[config.mk]
export PLATFORM = asap7
export DESIGN_NAME = serial_tx_frame
export DESIGN_NICKNAME = d
export VERILOG_FILES = /design/src/rtl/serial_pkg.sv /design/src/rtl/serial_tx_frame_baud_counter.sv /design/src/rtl/serial_tx_frame.sv
export SDC_FILE = /design/constraint.sdc
export NUM_CORES = 1
export LEC_CHECK = 0
export BUFFER_PORTS_ARGS = -buffer_cell BUFx2_ASAP7_75t_R
export CAP_MARGIN = 30
export CELL_PAD_IN_SITES_DETAIL_PLACEMENT = 1
export CELL_PAD_IN_SITES_GLOBAL_PLACEMENT = 1
export CORE_ASPECT_RATIO = 0.7
export CORE_UTILIZATION = 42
export CORNER = WC
export DETAILED_ROUTE_END_ITERATION = 7
export PLACE_DENSITY = 0.82
export SYNTH_ARGS = -nofsm -noshare
export SYNTH_HDL_FRONTEND = slang
export SYNTH_SLANG_ARGS = --single-unit
[constraint.sdc]
# times in ps, capacitances in fF
create_clock -name clock -period 335 [get_ports clock]
set_input_delay 50.25 -clock clock [delete_from_list [all_inputs] [get_ports clock]]
set_output_delay 50.25 -clock clock [all_outputs]
set_load 2 [all_outputs]
[src/rtl/serial_pkg.sv]
// Constants shared by both ends of the single-wire serial link:
// FSM state encodings, line levels and a width helper.
package serial_pkg;

    localparam logic [1:0] ST_IDLE  = 2'd0;
    localparam logic [1:0] ST_START = 2'd1;
    localparam logic [1:0] ST_DATA  = 2'd2;
    localparam logic [1:0] ST_STOP  = 2'd3;

    localparam logic LINE_IDLE  = 1'b1;
    localparam logic LINE_START = 1'b0;

    // Width of an index covering 0..n-1, never narrower than one bit.
    function automatic int idx_width(input int n);
        return (n <= 1) ? 1 : $clog2(n);
    endfunction

endpackage

[src/rtl/serial_tx_frame_baud_counter.sv]
// Bit-period timer: counts 0..CLKS_PER_BIT-1 and flags the last cycle
// of each bit period. Held at zero while clear is asserted.
module baud_counter #(
    parameter int CLKS_PER_BIT = 16
) (
    input  logic clock,
    input  logic resetp,
    input  logic clear,
    output logic tick
);
    import serial_pkg::*;

    localparam int                CNT_W    = idx_width(CLKS_PER_BIT);
    localparam logic [CNT_W-1:0]  CNT_LAST = CNT_W'(CLKS_PER_BIT - 1);

    logic [CNT_W-1:0] cnt_q;
    logic [CNT_W-1:0] cnt_d;

    always_comb begin
        cnt_d = cnt_q + CNT_W'(1);
        if (clear || (cnt_q == CNT_LAST)) begin
            cnt_d = '0;
        end
    end

    always_ff @(posedge clock or posedge resetp) begin
        if (resetp) begin
            cnt_q <= '0;
        end else begin
            cnt_q <= cnt_d;
        end
    end

    assign tick = (cnt_q == CNT_LAST);

endmodule

[src/rtl/serial_tx_frame.sv]
// Serial frame transmitter: start bit, DATA_W data bits LSB first, stop bit,
// each held CLKS_PER_BIT clocks. All outputs come straight from flops.
module serial_tx_frame #(
    parameter int DATA_W       = 8,
    parameter int CLKS_PER_BIT = 16
) (
    input  logic              clock,
    input  logic              resetp,
    input  logic              start,
    input  logic [DATA_W-1:0] data_in,
    output logic              tx,
    output logic              busy,
    output logic              done
);
    import serial_pkg::*;

    localparam int               IDX_W    = idx_width(DATA_W);
    localparam logic [IDX_W-1:0] IDX_LAST = IDX_W'(DATA_W - 1);

    logic [1:0]        state_q, state_d;
    logic [DATA_W-1:0] shift_q, shift_d;
    logic [IDX_W-1:0]  idx_q,   idx_d;
    logic              tx_q,    tx_d;
    logic              busy_q,  busy_d;
    logic              done_q,  done_d;

    logic bit_tick;
    logic baud_clear;

    // The timer idles at zero so it starts a fresh bit period on acceptance.
    assign baud_clear = (state_q == ST_IDLE);

    baud_counter #(
        .CLKS_PER_BIT(CLKS_PER_BIT)
    ) u_baud (
        .clock (clock),
        .resetp(resetp),
        .clear (baud_clear),
        .tick  (bit_tick)
    );

    always_comb begin
        state_d = state_q;
        shift_d = shift_q;
        idx_d   = idx_q;
        tx_d    = tx_q;
        busy_d  = busy_q;
        done_d  = 1'b0;

        case (state_q)
            ST_IDLE: begin
                tx_d   = LINE_IDLE;
                busy_d = 1'b0;
                if (start) begin
                    shift_d = data_in;
                    idx_d   = '0;
                    state_d = ST_START;
                    tx_d    = LINE_START;
                    busy_d  = 1'b1;
                end
            end

            ST_START: begin
                if (bit_tick) begin
                    state_d = ST_DATA;
                    idx_d   = '0;
                    tx_d    = shift_q[0];
                end
            end

            ST_DATA: begin
                if (bit_tick) begin
                    shift_d = shift_q >> 1;
                    if (idx_q == IDX_LAST) begin
                        state_d = ST_STOP;
                        tx_d    = LINE_IDLE;
                    end else begin
                        idx_d = idx_q + IDX_W'(1);
                        // Next bit to send is the new LSB after the shift.
                        tx_d  = shift_d[0];
                    end
                end
            end

            ST_STOP: begin
                if (bit_tick) begin
                    state_d = ST_IDLE;
                    tx_d    = LINE_IDLE;
                    busy_d  = 1'b0;
                    done_d  = 1'b1;
                end
            end

            default: begin
                state_d = ST_IDLE;
                shift_d = '0;
                idx_d   = '0;
                tx_d    = LINE_IDLE;
                busy_d  = 1'b0;
            end
        endcase
    end

    always_ff @(posedge clock or posedge resetp) begin
        if (resetp) begin
            state_q <= ST_IDLE;
            shift_q <= '0;
            idx_q   <= '0;
            tx_q    <= LINE_IDLE;
            busy_q  <= 1'b0;
            done_q  <= 1'b0;
        end else begin
            state_q <= state_d;
            shift_q <= shift_d;
            idx_q   <= idx_d;
            tx_q    <= tx_d;
            busy_q  <= busy_d;
            done_q  <= done_d;
        end
    end

    assign tx   = tx_q;
    assign busy = busy_q;
    assign done = done_q;

endmodule

[asap7_excerpts/config.mk]
# Excerpt of asap7/config.mk
# The design's config.mk overrides what is set with ?=.
export DONT_USE_CELLS          = *x1p*_ASAP7* *xp*_ASAP7*
export DONT_USE_CELLS          += SDF* ICG*
export PLACE_DENSITY ?= 0.60
export MIN_ROUTING_LAYER       ?= M2
export MIN_CLK_ROUTING_LAYER   ?= M4
export MAX_ROUTING_LAYER       ?= M7
[asap7_excerpts/tech.lef]
# Excerpt of asap7/lef/asap7_tech_1x_201209.lef
LAYER M1
  TYPE ROUTING ;
  DIRECTION VERTICAL ;
  PITCH 0.036 ;
  WIDTH 0.018 ;
END M1
LAYER M2
  TYPE ROUTING ;
  DIRECTION HORIZONTAL ;
  WIDTH 0.018 ;
  PITCH 0.045 0.036 ;
END M2
LAYER M3
  TYPE ROUTING ;
  DIRECTION VERTICAL ;
  PITCH 0.036 ;
  WIDTH 0.018 ;
END M3
LAYER M4
  TYPE ROUTING ;
  DIRECTION HORIZONTAL ;
  PITCH 0.048 ;
  WIDTH 0.024 ;
END M4
LAYER M5
  TYPE ROUTING ;
  DIRECTION VERTICAL ;
  PITCH 0.048 ;
  WIDTH 0.024 ;
END M5
LAYER M6
  TYPE ROUTING ;
  DIRECTION HORIZONTAL ;
  PITCH 0.064 ;
  WIDTH 0.032 ;
END M6
LAYER M7
  TYPE ROUTING ;
  DIRECTION VERTICAL ;
  PITCH 0.064 ;
  WIDTH 0.032 ;
  TYPE ROUTING ;
  DIRECTION VERTICAL ;
END M7
# Excerpt of asap7/lef/asap7sc7p5t_28_R_1x_220121a.lef
SITE asap7sc7p5t
  CLASS CORE ;
  SIZE 0.054 BY 0.270 ;
END asap7sc7p5t
[asap7_excerpts/setRC.tcl]
# Excerpt of asap7/setRC.tcl
# Resistance in kohm and capacitance in fF, per um of wire. Final timing uses extracted values instead.
set_layer_rc -layer M2 -resistance 4.62311E-02 -capacitance 1.84542E-01
set_layer_rc -layer M3 -resistance 3.63251E-02 -capacitance 1.53955E-01
set_layer_rc -layer M4 -resistance 2.03083E-02 -capacitance 1.89434E-01
set_layer_rc -layer M5 -resistance 1.93005E-02 -capacitance 1.71593E-01
set_layer_rc -layer M6 -resistance 1.18619E-02 -capacitance 1.76146E-01
set_layer_rc -layer M7 -resistance 1.25311E-02 -capacitance 1.47030E-01
set_wire_rc -signal -resistance 3.23151E-02 -capacitance 1.73323E-01
set_wire_rc -clock -resistance 5.13971E-02 -capacitance 1.44549E-01
[asap7_excerpts/cells.lib]
/* Excerpt of the cell library that the flow read, with its values unchanged. Cells: for some kinds
   of gate, the type with the most total area after synthesis. Some cells of the worst setup path
   after synthesis are included. Delay tables are given for some arcs of that path, cut to the rows
   and columns near its slews and loads. Where several tables fit an arc's edges, the slowest sets
   its delay; tables that set no delay on this path are left out. Units and nominal conditions, the
   same in each file, are given once. Everything else is left out. */
/* asap7/lib/NLDM/asap7sc7p5t_AO_RVT_SS_nldm_211120.lib.gz */
library (asap7sc7p5t_AO_RVT_SS_nldm_211120) {
  delay_model : table_lookup;
  capacitive_load_unit (1,ff);
  leakage_power_unit : "1pW";
  time_unit : "1ps";
  voltage_unit : "1V";
  nom_temperature : 100;
  nom_voltage : 0.63;
  operating_conditions (PVT_0P63V_100C) {
    process : 1;
    temperature : 100;
    voltage : 0.63;
  }
  lu_table_template (delay_template_7x7_x1) {
    variable_1 : input_net_transition;
    variable_2 : total_output_net_capacitance;
  }
  cell (AO221x1_ASAP7_75t_R) {
    area : 0.1458;
    leakage_power () {
      value : 1552.65;
    }
    pin (Y) {
      direction : output;
      function : "(A1 * A2) + (B1 * B2) + (C)";
      timing () {
        related_pin : "B1";
        timing_sense : positive_unate;
        timing_type : combinational;
        when : "(A1 * !A2 * B2 * !C)";
        cell_fall (delay_template_7x7_x1) {
          index_1 ("20, 40");
          index_2 ("0.72, 1.44");
          values ( \
            "44.7449, 50.2475", \
            "50.1474, 55.6475" \
          );
        }
      }
    }
    pin (A1) {
      direction : input;
      capacitance : 0.437155;
      rise_capacitance : 0.434319;
      fall_capacitance : 0.437155;
    }
    pin (A2) {
      direction : input;
      capacitance : 0.404668;
      rise_capacitance : 0.403759;
      fall_capacitance : 0.404668;
    }
    pin (B1) {
      direction : input;
      capacitance : 0.483656;
      rise_capacitance : 0.483545;
      fall_capacitance : 0.483656;
    }
    pin (B2) {
      direction : input;
      capacitance : 0.451061;
      rise_capacitance : 0.451061;
      fall_capacitance : 0.44697;
    }
    pin (C) {
      direction : input;
      capacitance : 0.447895;
      rise_capacitance : 0.443705;
      fall_capacitance : 0.447895;
    }
  }
}
/* asap7/lib/NLDM/asap7sc7p5t_INVBUF_RVT_SS_nldm_220122.lib.gz */
library (asap7sc7p5t_INVBUF_RVT_SS_nldm_211120) {
  lu_table_template (delay_template_7x7_x1) {
    variable_1 : input_net_transition;
    variable_2 : total_output_net_capacitance;
  }
  cell (BUFx6f_ASAP7_75t_R) {
    area : 0.1458;
    pin (Y) {
      direction : output;
      function : "A";
      timing () {
        related_pin : "A";
        timing_sense : positive_unate;
        timing_type : combinational;
        cell_fall (delay_template_7x7_x1) {
          index_1 ("10, 20, 40");
          index_2 ("5.76, 11.52");
          values ( \
            "28.6431, 34.2268", \
            "32.1925, 37.8381", \
            "39.0962, 44.7122" \
          );
        }
      }
    }
    pin (A) {
      direction : input;
      capacitance : 1.11924;
      rise_capacitance : 1.11924;
      fall_capacitance : 1.11802;
    }
  }
  cell (INVx1_ASAP7_75t_R) {
    area : 0.04374;
    leakage_power () {
      value : 707.158;
    }
    pin (Y) {
      direction : output;
      function : "!A";
    }
    pin (A) {
      direction : input;
      capacitance : 0.578766;
      rise_capacitance : 0.578766;
      fall_capacitance : 0.578112;
    }
  }
}
/* asap7/lib/NLDM/asap7sc7p5t_OA_RVT_SS_nldm_211120.lib.gz */
library (asap7sc7p5t_OA_RVT_SS_nldm_211120) {
  lu_table_template (delay_template_7x7_x1) {
    variable_1 : input_net_transition;
    variable_2 : total_output_net_capacitance;
  }
  cell (OA21x2_ASAP7_75t_R) {
    area : 0.10206;
    leakage_power () {
      value : 2495.68;
    }
    pin (Y) {
      direction : output;
      function : "(A1 * B) + (A2 * B)";
      timing () {
        related_pin : "B";
        timing_sense : positive_unate;
        timing_type : combinational;
        when : "(A1 * !A2)";
        cell_fall (delay_template_7x7_x1) {
          index_1 ("20, 40, 80");
          index_2 ("2.88, 5.76");
          values ( \
            "34.8714, 42.6134", \
            "41.8519, 49.6834", \
            "52.336, 60.3197" \
          );
        }
      }
    }
    pin (A1) {
      direction : input;
      capacitance : 0.513005;
      rise_capacitance : 0.508331;
      fall_capacitance : 0.513005;
    }
    pin (A2) {
      direction : input;
      capacitance : 0.542924;
      rise_capacitance : 0.542924;
      fall_capacitance : 0.542145;
    }
    pin (B) {
      direction : input;
      capacitance : 0.531608;
      rise_capacitance : 0.531608;
      fall_capacitance : 0.525547;
    }
  }
}
/* asap7/lib/NLDM/asap7sc7p5t_SEQ_RVT_SS_nldm_220123.lib */
library (asap7sc7p5t_SEQ_RVT_SS_nldm_220123) {
  lu_table_template (delay_template_7x7) {
    variable_1 : input_net_transition;
    variable_2 : total_output_net_capacitance;
  }
  cell (DFFASRHQNx1_ASAP7_75t_R) {
    area : 0.37908;
    leakage_power () {
      value : 4004.39;
    }
    pin (QN) {
      direction : output;
      function : "IQN";
      timing () {
        related_pin : "CLK";
        timing_sense : non_unate;
        timing_type : rising_edge;
        cell_fall (delay_template_7x7) {
          index_1 ("5, 10");
          index_2 ("2.88, 5.76, 11.52");
          values ( \
            "103.894, 124.444, 157.11", \
            "105.75, 126.286, 158.988" \
          );
        }
      }
    }
    pin (CLK) {
      direction : input;
      capacitance : 0.433982;
      rise_capacitance : 0.433982;
      fall_capacitance : 0.433396;
    }
    pin (D) {
      direction : input;
      capacitance : 0.527811;
      rise_capacitance : 0.527811;
      fall_capacitance : 0.521693;
    }
    pin (RESETN) {
      direction : input;
      capacitance : 0.704025;
      rise_capacitance : 0.704025;
      fall_capacitance : 0.701066;
    }
    pin (SETN) {
      direction : input;
      capacitance : 1.02641;
      rise_capacitance : 1.02641;
      fall_capacitance : 1.0259;
    }
    ff (IQN,IQNN) {
      clear : "!SETN";
      clocked_on : "CLK";
      next_state : "!D";
      preset : "!RESETN";
    }
  }
}
/* asap7/lib/NLDM/asap7sc7p5t_SIMPLE_RVT_SS_nldm_211120.lib.gz */
library (asap7sc7p5t_SIMPLE_RVT_SS_nldm_211120) {
  lu_table_template (delay_template_7x7_x1) {
    variable_1 : input_net_transition;
    variable_2 : total_output_net_capacitance;
  }
  cell (NOR2x1_ASAP7_75t_R) {
    area : 0.08748;
    leakage_power () {
      value : 1352.53;
    }
    pin (Y) {
      direction : output;
      function : "(!A * !B)";
    }
    pin (A) {
      direction : input;
      capacitance : 0.940205;
      rise_capacitance : 0.913092;
      fall_capacitance : 0.940205;
    }
    pin (B) {
      direction : input;
      capacitance : 0.955654;
      rise_capacitance : 0.955654;
      fall_capacitance : 0.953931;
    }
  }
  cell (OR4x1_ASAP7_75t_R) {
    area : 0.10206;
    pin (Y) {
      direction : output;
      function : "(A) + (B) + (C) + (D)";
      timing () {
        related_pin : "B";
        timing_sense : positive_unate;
        timing_type : combinational;
        cell_fall (delay_template_7x7_x1) {
          index_1 ("40, 80");
          index_2 ("0.72, 1.44");
          values ( \
            "60.2463, 66.5584", \
            "68.0551, 74.5163" \
          );
        }
      }
    }
    pin (A) {
      direction : input;
      capacitance : 0.553988;
      rise_capacitance : 0.553988;
      fall_capacitance : 0.55117;
    }
    pin (B) {
      direction : input;
      capacitance : 0.50988;
      rise_capacitance : 0.503481;
      fall_capacitance : 0.50988;
    }
    pin (C) {
      direction : input;
      capacitance : 0.505853;
      rise_capacitance : 0.497947;
      fall_capacitance : 0.505853;
    }
    pin (D) {
      direction : input;
      capacitance : 0.524946;
      rise_capacitance : 0.515291;
      fall_capacitance : 0.524946;
    }
  }
}
; Use of the excerpt's cells after synthesis
[synth_cell_usage]
columns = cell, count, area_um2
row1 = DFFASRHQNx1, 20, 7.582
row2 = AO221x1, 7, 1.021
row3 = NOR2x1, 11, 0.962
row4 = INVx1, 15, 0.656
row5 = OA21x2, 5, 0.510
row6 = BUFx6f, 1, 0.146
row7 = OR4x1, 1, 0.102
row8 = types not in the excerpt (19), 43, 4.257
row9 = total, 103, 15.236

; Worst setup path after synthesis, arc by arc
; OpenSTA, ideal clock, no wires.
[synth_path_start]
kind = reg-to-reg
launch_clk_at_ps = 0.0
[synth_arcs]
columns = cell, arc, edges, in_slew_ps, fanout, load_fF, arc_delay_ps
row1 = DFFASRHQNx1, CLK -> QN, rise -> fall, 0.0, 5, 3.22, 104.5
row2 = OR4x1, B -> Y, fall -> fall, 63.3, 2, 1.02, 67.4
row3 = OR3x1, C -> Y, fall -> fall, 26.3, 1, 1.12, 50.5
row4 = BUFx6f, A -> Y, fall -> fall, 23.4, 10, 8.20, 35.8
row5 = OA21x2, B -> Y, fall -> fall, 21.1, 7, 3.39, 36.6
row6 = AO221x1, B1 -> Y, fall -> fall, 27.9, 1, 0.52, 45.4
[synth_capture]
arrival_time_ps = 340.2
t_required_ps = 322.0
slack_ps = -18.2

==> reports/qor.yml <==
status:
  status: "finished with violations"
  violations: "setup timing"
timing:
  finalHoldViolations: 0
  fin_crit_ps: 360
  report.final.slew_viol_count: 0
  setup_viol: 15
  rsz0062_at_grt: "yes"
  whs_ps: 1.98
  slew_headroom: 0.648
  fmax_ghz: 2.78
  worst_slack_ps: -24.6
  worst_pin_slew_ps: 113
  fin_skew_ps: 10.7
  finalCritPeriodShare: 1.07
clock_tree:
  cts.clk_slew.worst_paths_ps: 61
  cts_root_buf: "BUFx2"
  cts_sinks: 20
  clk_latency_ps: 73
  cts_tree: "built"
  cts_buffers: 3
  cts_max_level: 1
  clk_path_buf_depth: 2
global_routing:
  track_usage: 0.0660
  grt_pass1_vias: 1102
  grt_first_pass_wirelength_um: 543
  grt_max_degree: 17
  overflow: 0
power_and_ir_drop:
  power.switching_w: 0.0000894
  leakage_nw: 185
  seqPwrFrac: 0.414
  total_power_w: 0.000237
  combPwrFrac: 0.476
  clkPwrFrac: 0.110
  irDropWorstVdd_v: 0.00298
  p_per_area_mw_per_mm2: 12000
  p_sw_frac: 0.378
  p_int_w: 0.000147
route:
  drt_iter0_markers: 15
  wirelength_um: 344
  detail_route.first_pass.iterations: 4
  routedWlPerCell_um: 1.81
  dr_total_vias: 1166
  vias_per_cell: 6.14
  final_antenna_net_count: 0
  remaining_drc_errors: 0
synth:
  synth_cell_types: 26
  syn_avg_cell_area_um2: 0.148
  synth.most_common_cell: "DFFASRHQNx1"
  synthesis.instances: 103
  async_flop_share: 1.00
  ys_warn_count: 1
  synthTopCellsByArea: "DFFASRHQNx1, AO221x1, NOR2x1"
  ys_ff_latch: 20
  yosys.area.top_type_share: 0.498
  synth_top_area_cell: "DFFASRHQNx1"
  synthFlopType: "DFFASRHQNx1"
  synthTopCellsByCount: "DFFASRHQNx1, INVx1, NOR2x1"
  synthesis.area_um2: 15.2
  ys_seq_area_frac: 0.498
floorplanning:
  die_area_um2: 64.7
  start_util: 0.440
  fp.dieW_um: 9.20
  fp-row-count: 18
  die_y_um: 7.04
  core_area_um2: 34.6
  num_io_pins: 14
placement:
  post_dp_cell_area_um2: 18.5
  port-buffer-count: 13
  dp_hpwl_um: 254
  place_congestion: 0.505
layout:
  antenna_cells: 0
  drive_above_1_share: 0.357
  multi_input_area_um2: 6.25
  nNetsFinal: 166
  final_cell_area_um2: 19.7
  fillers: 258
  regArea_um2: 7.58
  syn2layout_area_growth_pct: 29.1
critical_path:
  end_kind: "flip-flop"
  cp.required_ps: 377
  crit_slowest_cell: "DFFASRHQNx1"
  start_kind: "flip-flop"
  worstPathArrival_ps: 401
  crit_path_cell_trace: "OR4x1 > OR3x1 > BUFx3 > NOR2x1 > AO221x1"
  critPathMaxStageDelay_ps: 110
  crit_path_max_fanout: 4
  critPathKind: "flip-flop to flip-flop"
job:
  max_cap_viol_count: 0
worst_hold_path:
  worstHoldPathType: "input port to async pin"
-- power groups by stage --
stage,Clock (W),Sequential [W],Combinational (W)
after detailed placement,0,0.000102,0.000105
after global routing,0.0000285,0.0000993,0.000118
after CTS,0.0000267,0.0000977,0.000111
after global placement,0,0.000101,0.000101
final,0.0000261,0.0000979,0.000113
after floorplan,0,0.0000967,0.0000840
-- flip-flops by register name (all words and copies together) (netlist names) --
signal,flops
busy,1
state_q,2
idx_q,3
shift_q,8
done,1
u_baud.cnt_q,4
tx,1
-- layer usage --
| metal | part of all wire | vias up | GRT usage | wire length [µm] |
|---|---|---|---|---|
| M1 | - | 429 | - | - |
| M2 | 0.39 | 663 | 0.149 | 133 |
| M3 | 0.52 | 65 | 0.136 | 180 |
| M4 | 0.078 | 9 | 0.0247 | 27 |
| M5 | 0.0087 | 0 | 0.0101 | 3 |
| M6 | 0 | 0 | 0 | 0 |
| M7 | 0 | - | 0 | 0 |
-- placed cells by master, fill, tap and decap left out, drive strengths merged --
cell	n
BUF	38
DFFASRHQN	20
TIEHI	20
INV	18
NOR2	11
AO221	7
AND3	5
OA21	5
OR3	4
OAI21	4
AND2	4
NAND2	3
AO21	2
AOI21	2
OR5	2
OR4	1
NOR3	1
XNOR2	1
OA33	1
AOI221	1
OA211	1
OR2	1
AO32	1
XOR2	1
-- critical path, delay by kind of cell (launching register included) --
kind,cells,cell delay (ps)
simple gates,3,143
flops,1,110
buf+inv,1,43
compound gates,1,32
-- kinds of logic after synthesis --
| group | Yosys count | synth area share |
|---|---|---|
| and+or+nand+nor | 32 | 0.193 |
| buffers and inverters | 24 | 0.0890 |
| DFF | 20 | 0.498 |
| other | 1 | 0.00287 |
| xor gates and xnor gates | 2 | 0.0211 |
| AOI/OAI and AO/OA | 24 | 0.196 |
-- area by class of cell --
class | instances | area share
multi-input combinational | 58 | 0.318
clock inverter | 1 | 0.00371
sequential | 20 | 0.385
clock buffer | 3 | 0.0111
tap | 36 | 0.0534
tie | 20 | 0.0445
timing repair buffer | 35 | 0.145
inverter | 17 | 0.0393
-- final timing paths --
kind	startpoint	slack, ps	end	cells past startpoint
max	u_baud.cnt_q[1]$_DFF_PP0_	-25	shift_q[5]$_DFFE_PP0P_	5
min	resetp	2	shift_q[0]$_DFFE_PP0P_	3
max reg2reg	u_baud.cnt_q[1]$_DFF_PP0_	-25	shift_q[5]$_DFFE_PP0P_	5
min reg2reg	idx_q[2]$_DFFE_PP0P_	93	idx_q[2]$_DFFE_PP0P_	1
max in group asynchronous	resetp	211	u_baud.cnt_q[2]$_DFF_PP0_	4
min in group clock	data_in[3]	5	shift_q[3]$_DFFE_PP0P_	2
-- metrics by stage --
stage,utilization,cells,TNS [ps],setup WS (ps)
2_1_floorplan,-,122,-162,-18.0
6_report,0.568,190,-210,-24.6
3_5_place_dp,0.535,178,-39.4,-10.5
5_1_grt,0.568,190,-310,-29.8
3_3_place_gp,0.535,178,-10.2,-2.89
4_1_cts,0.551,184,-72.6,-16.0
-- repair_timing --
| action | in CTS | in global routing |
|---|---|---|
| pin swaps | 0 | 3 |
| setup buffers | 1 | 5 |
| hold buffers | 1 | 0 |
| setup endpoints to repair | 9 | 11 |
| gates resized for setup | 1 | 4 |
| endpoints found under the hold margin | 4 | 0 |
| cloned | 0 | 1 |
Power figures use the tool's default switching activity.
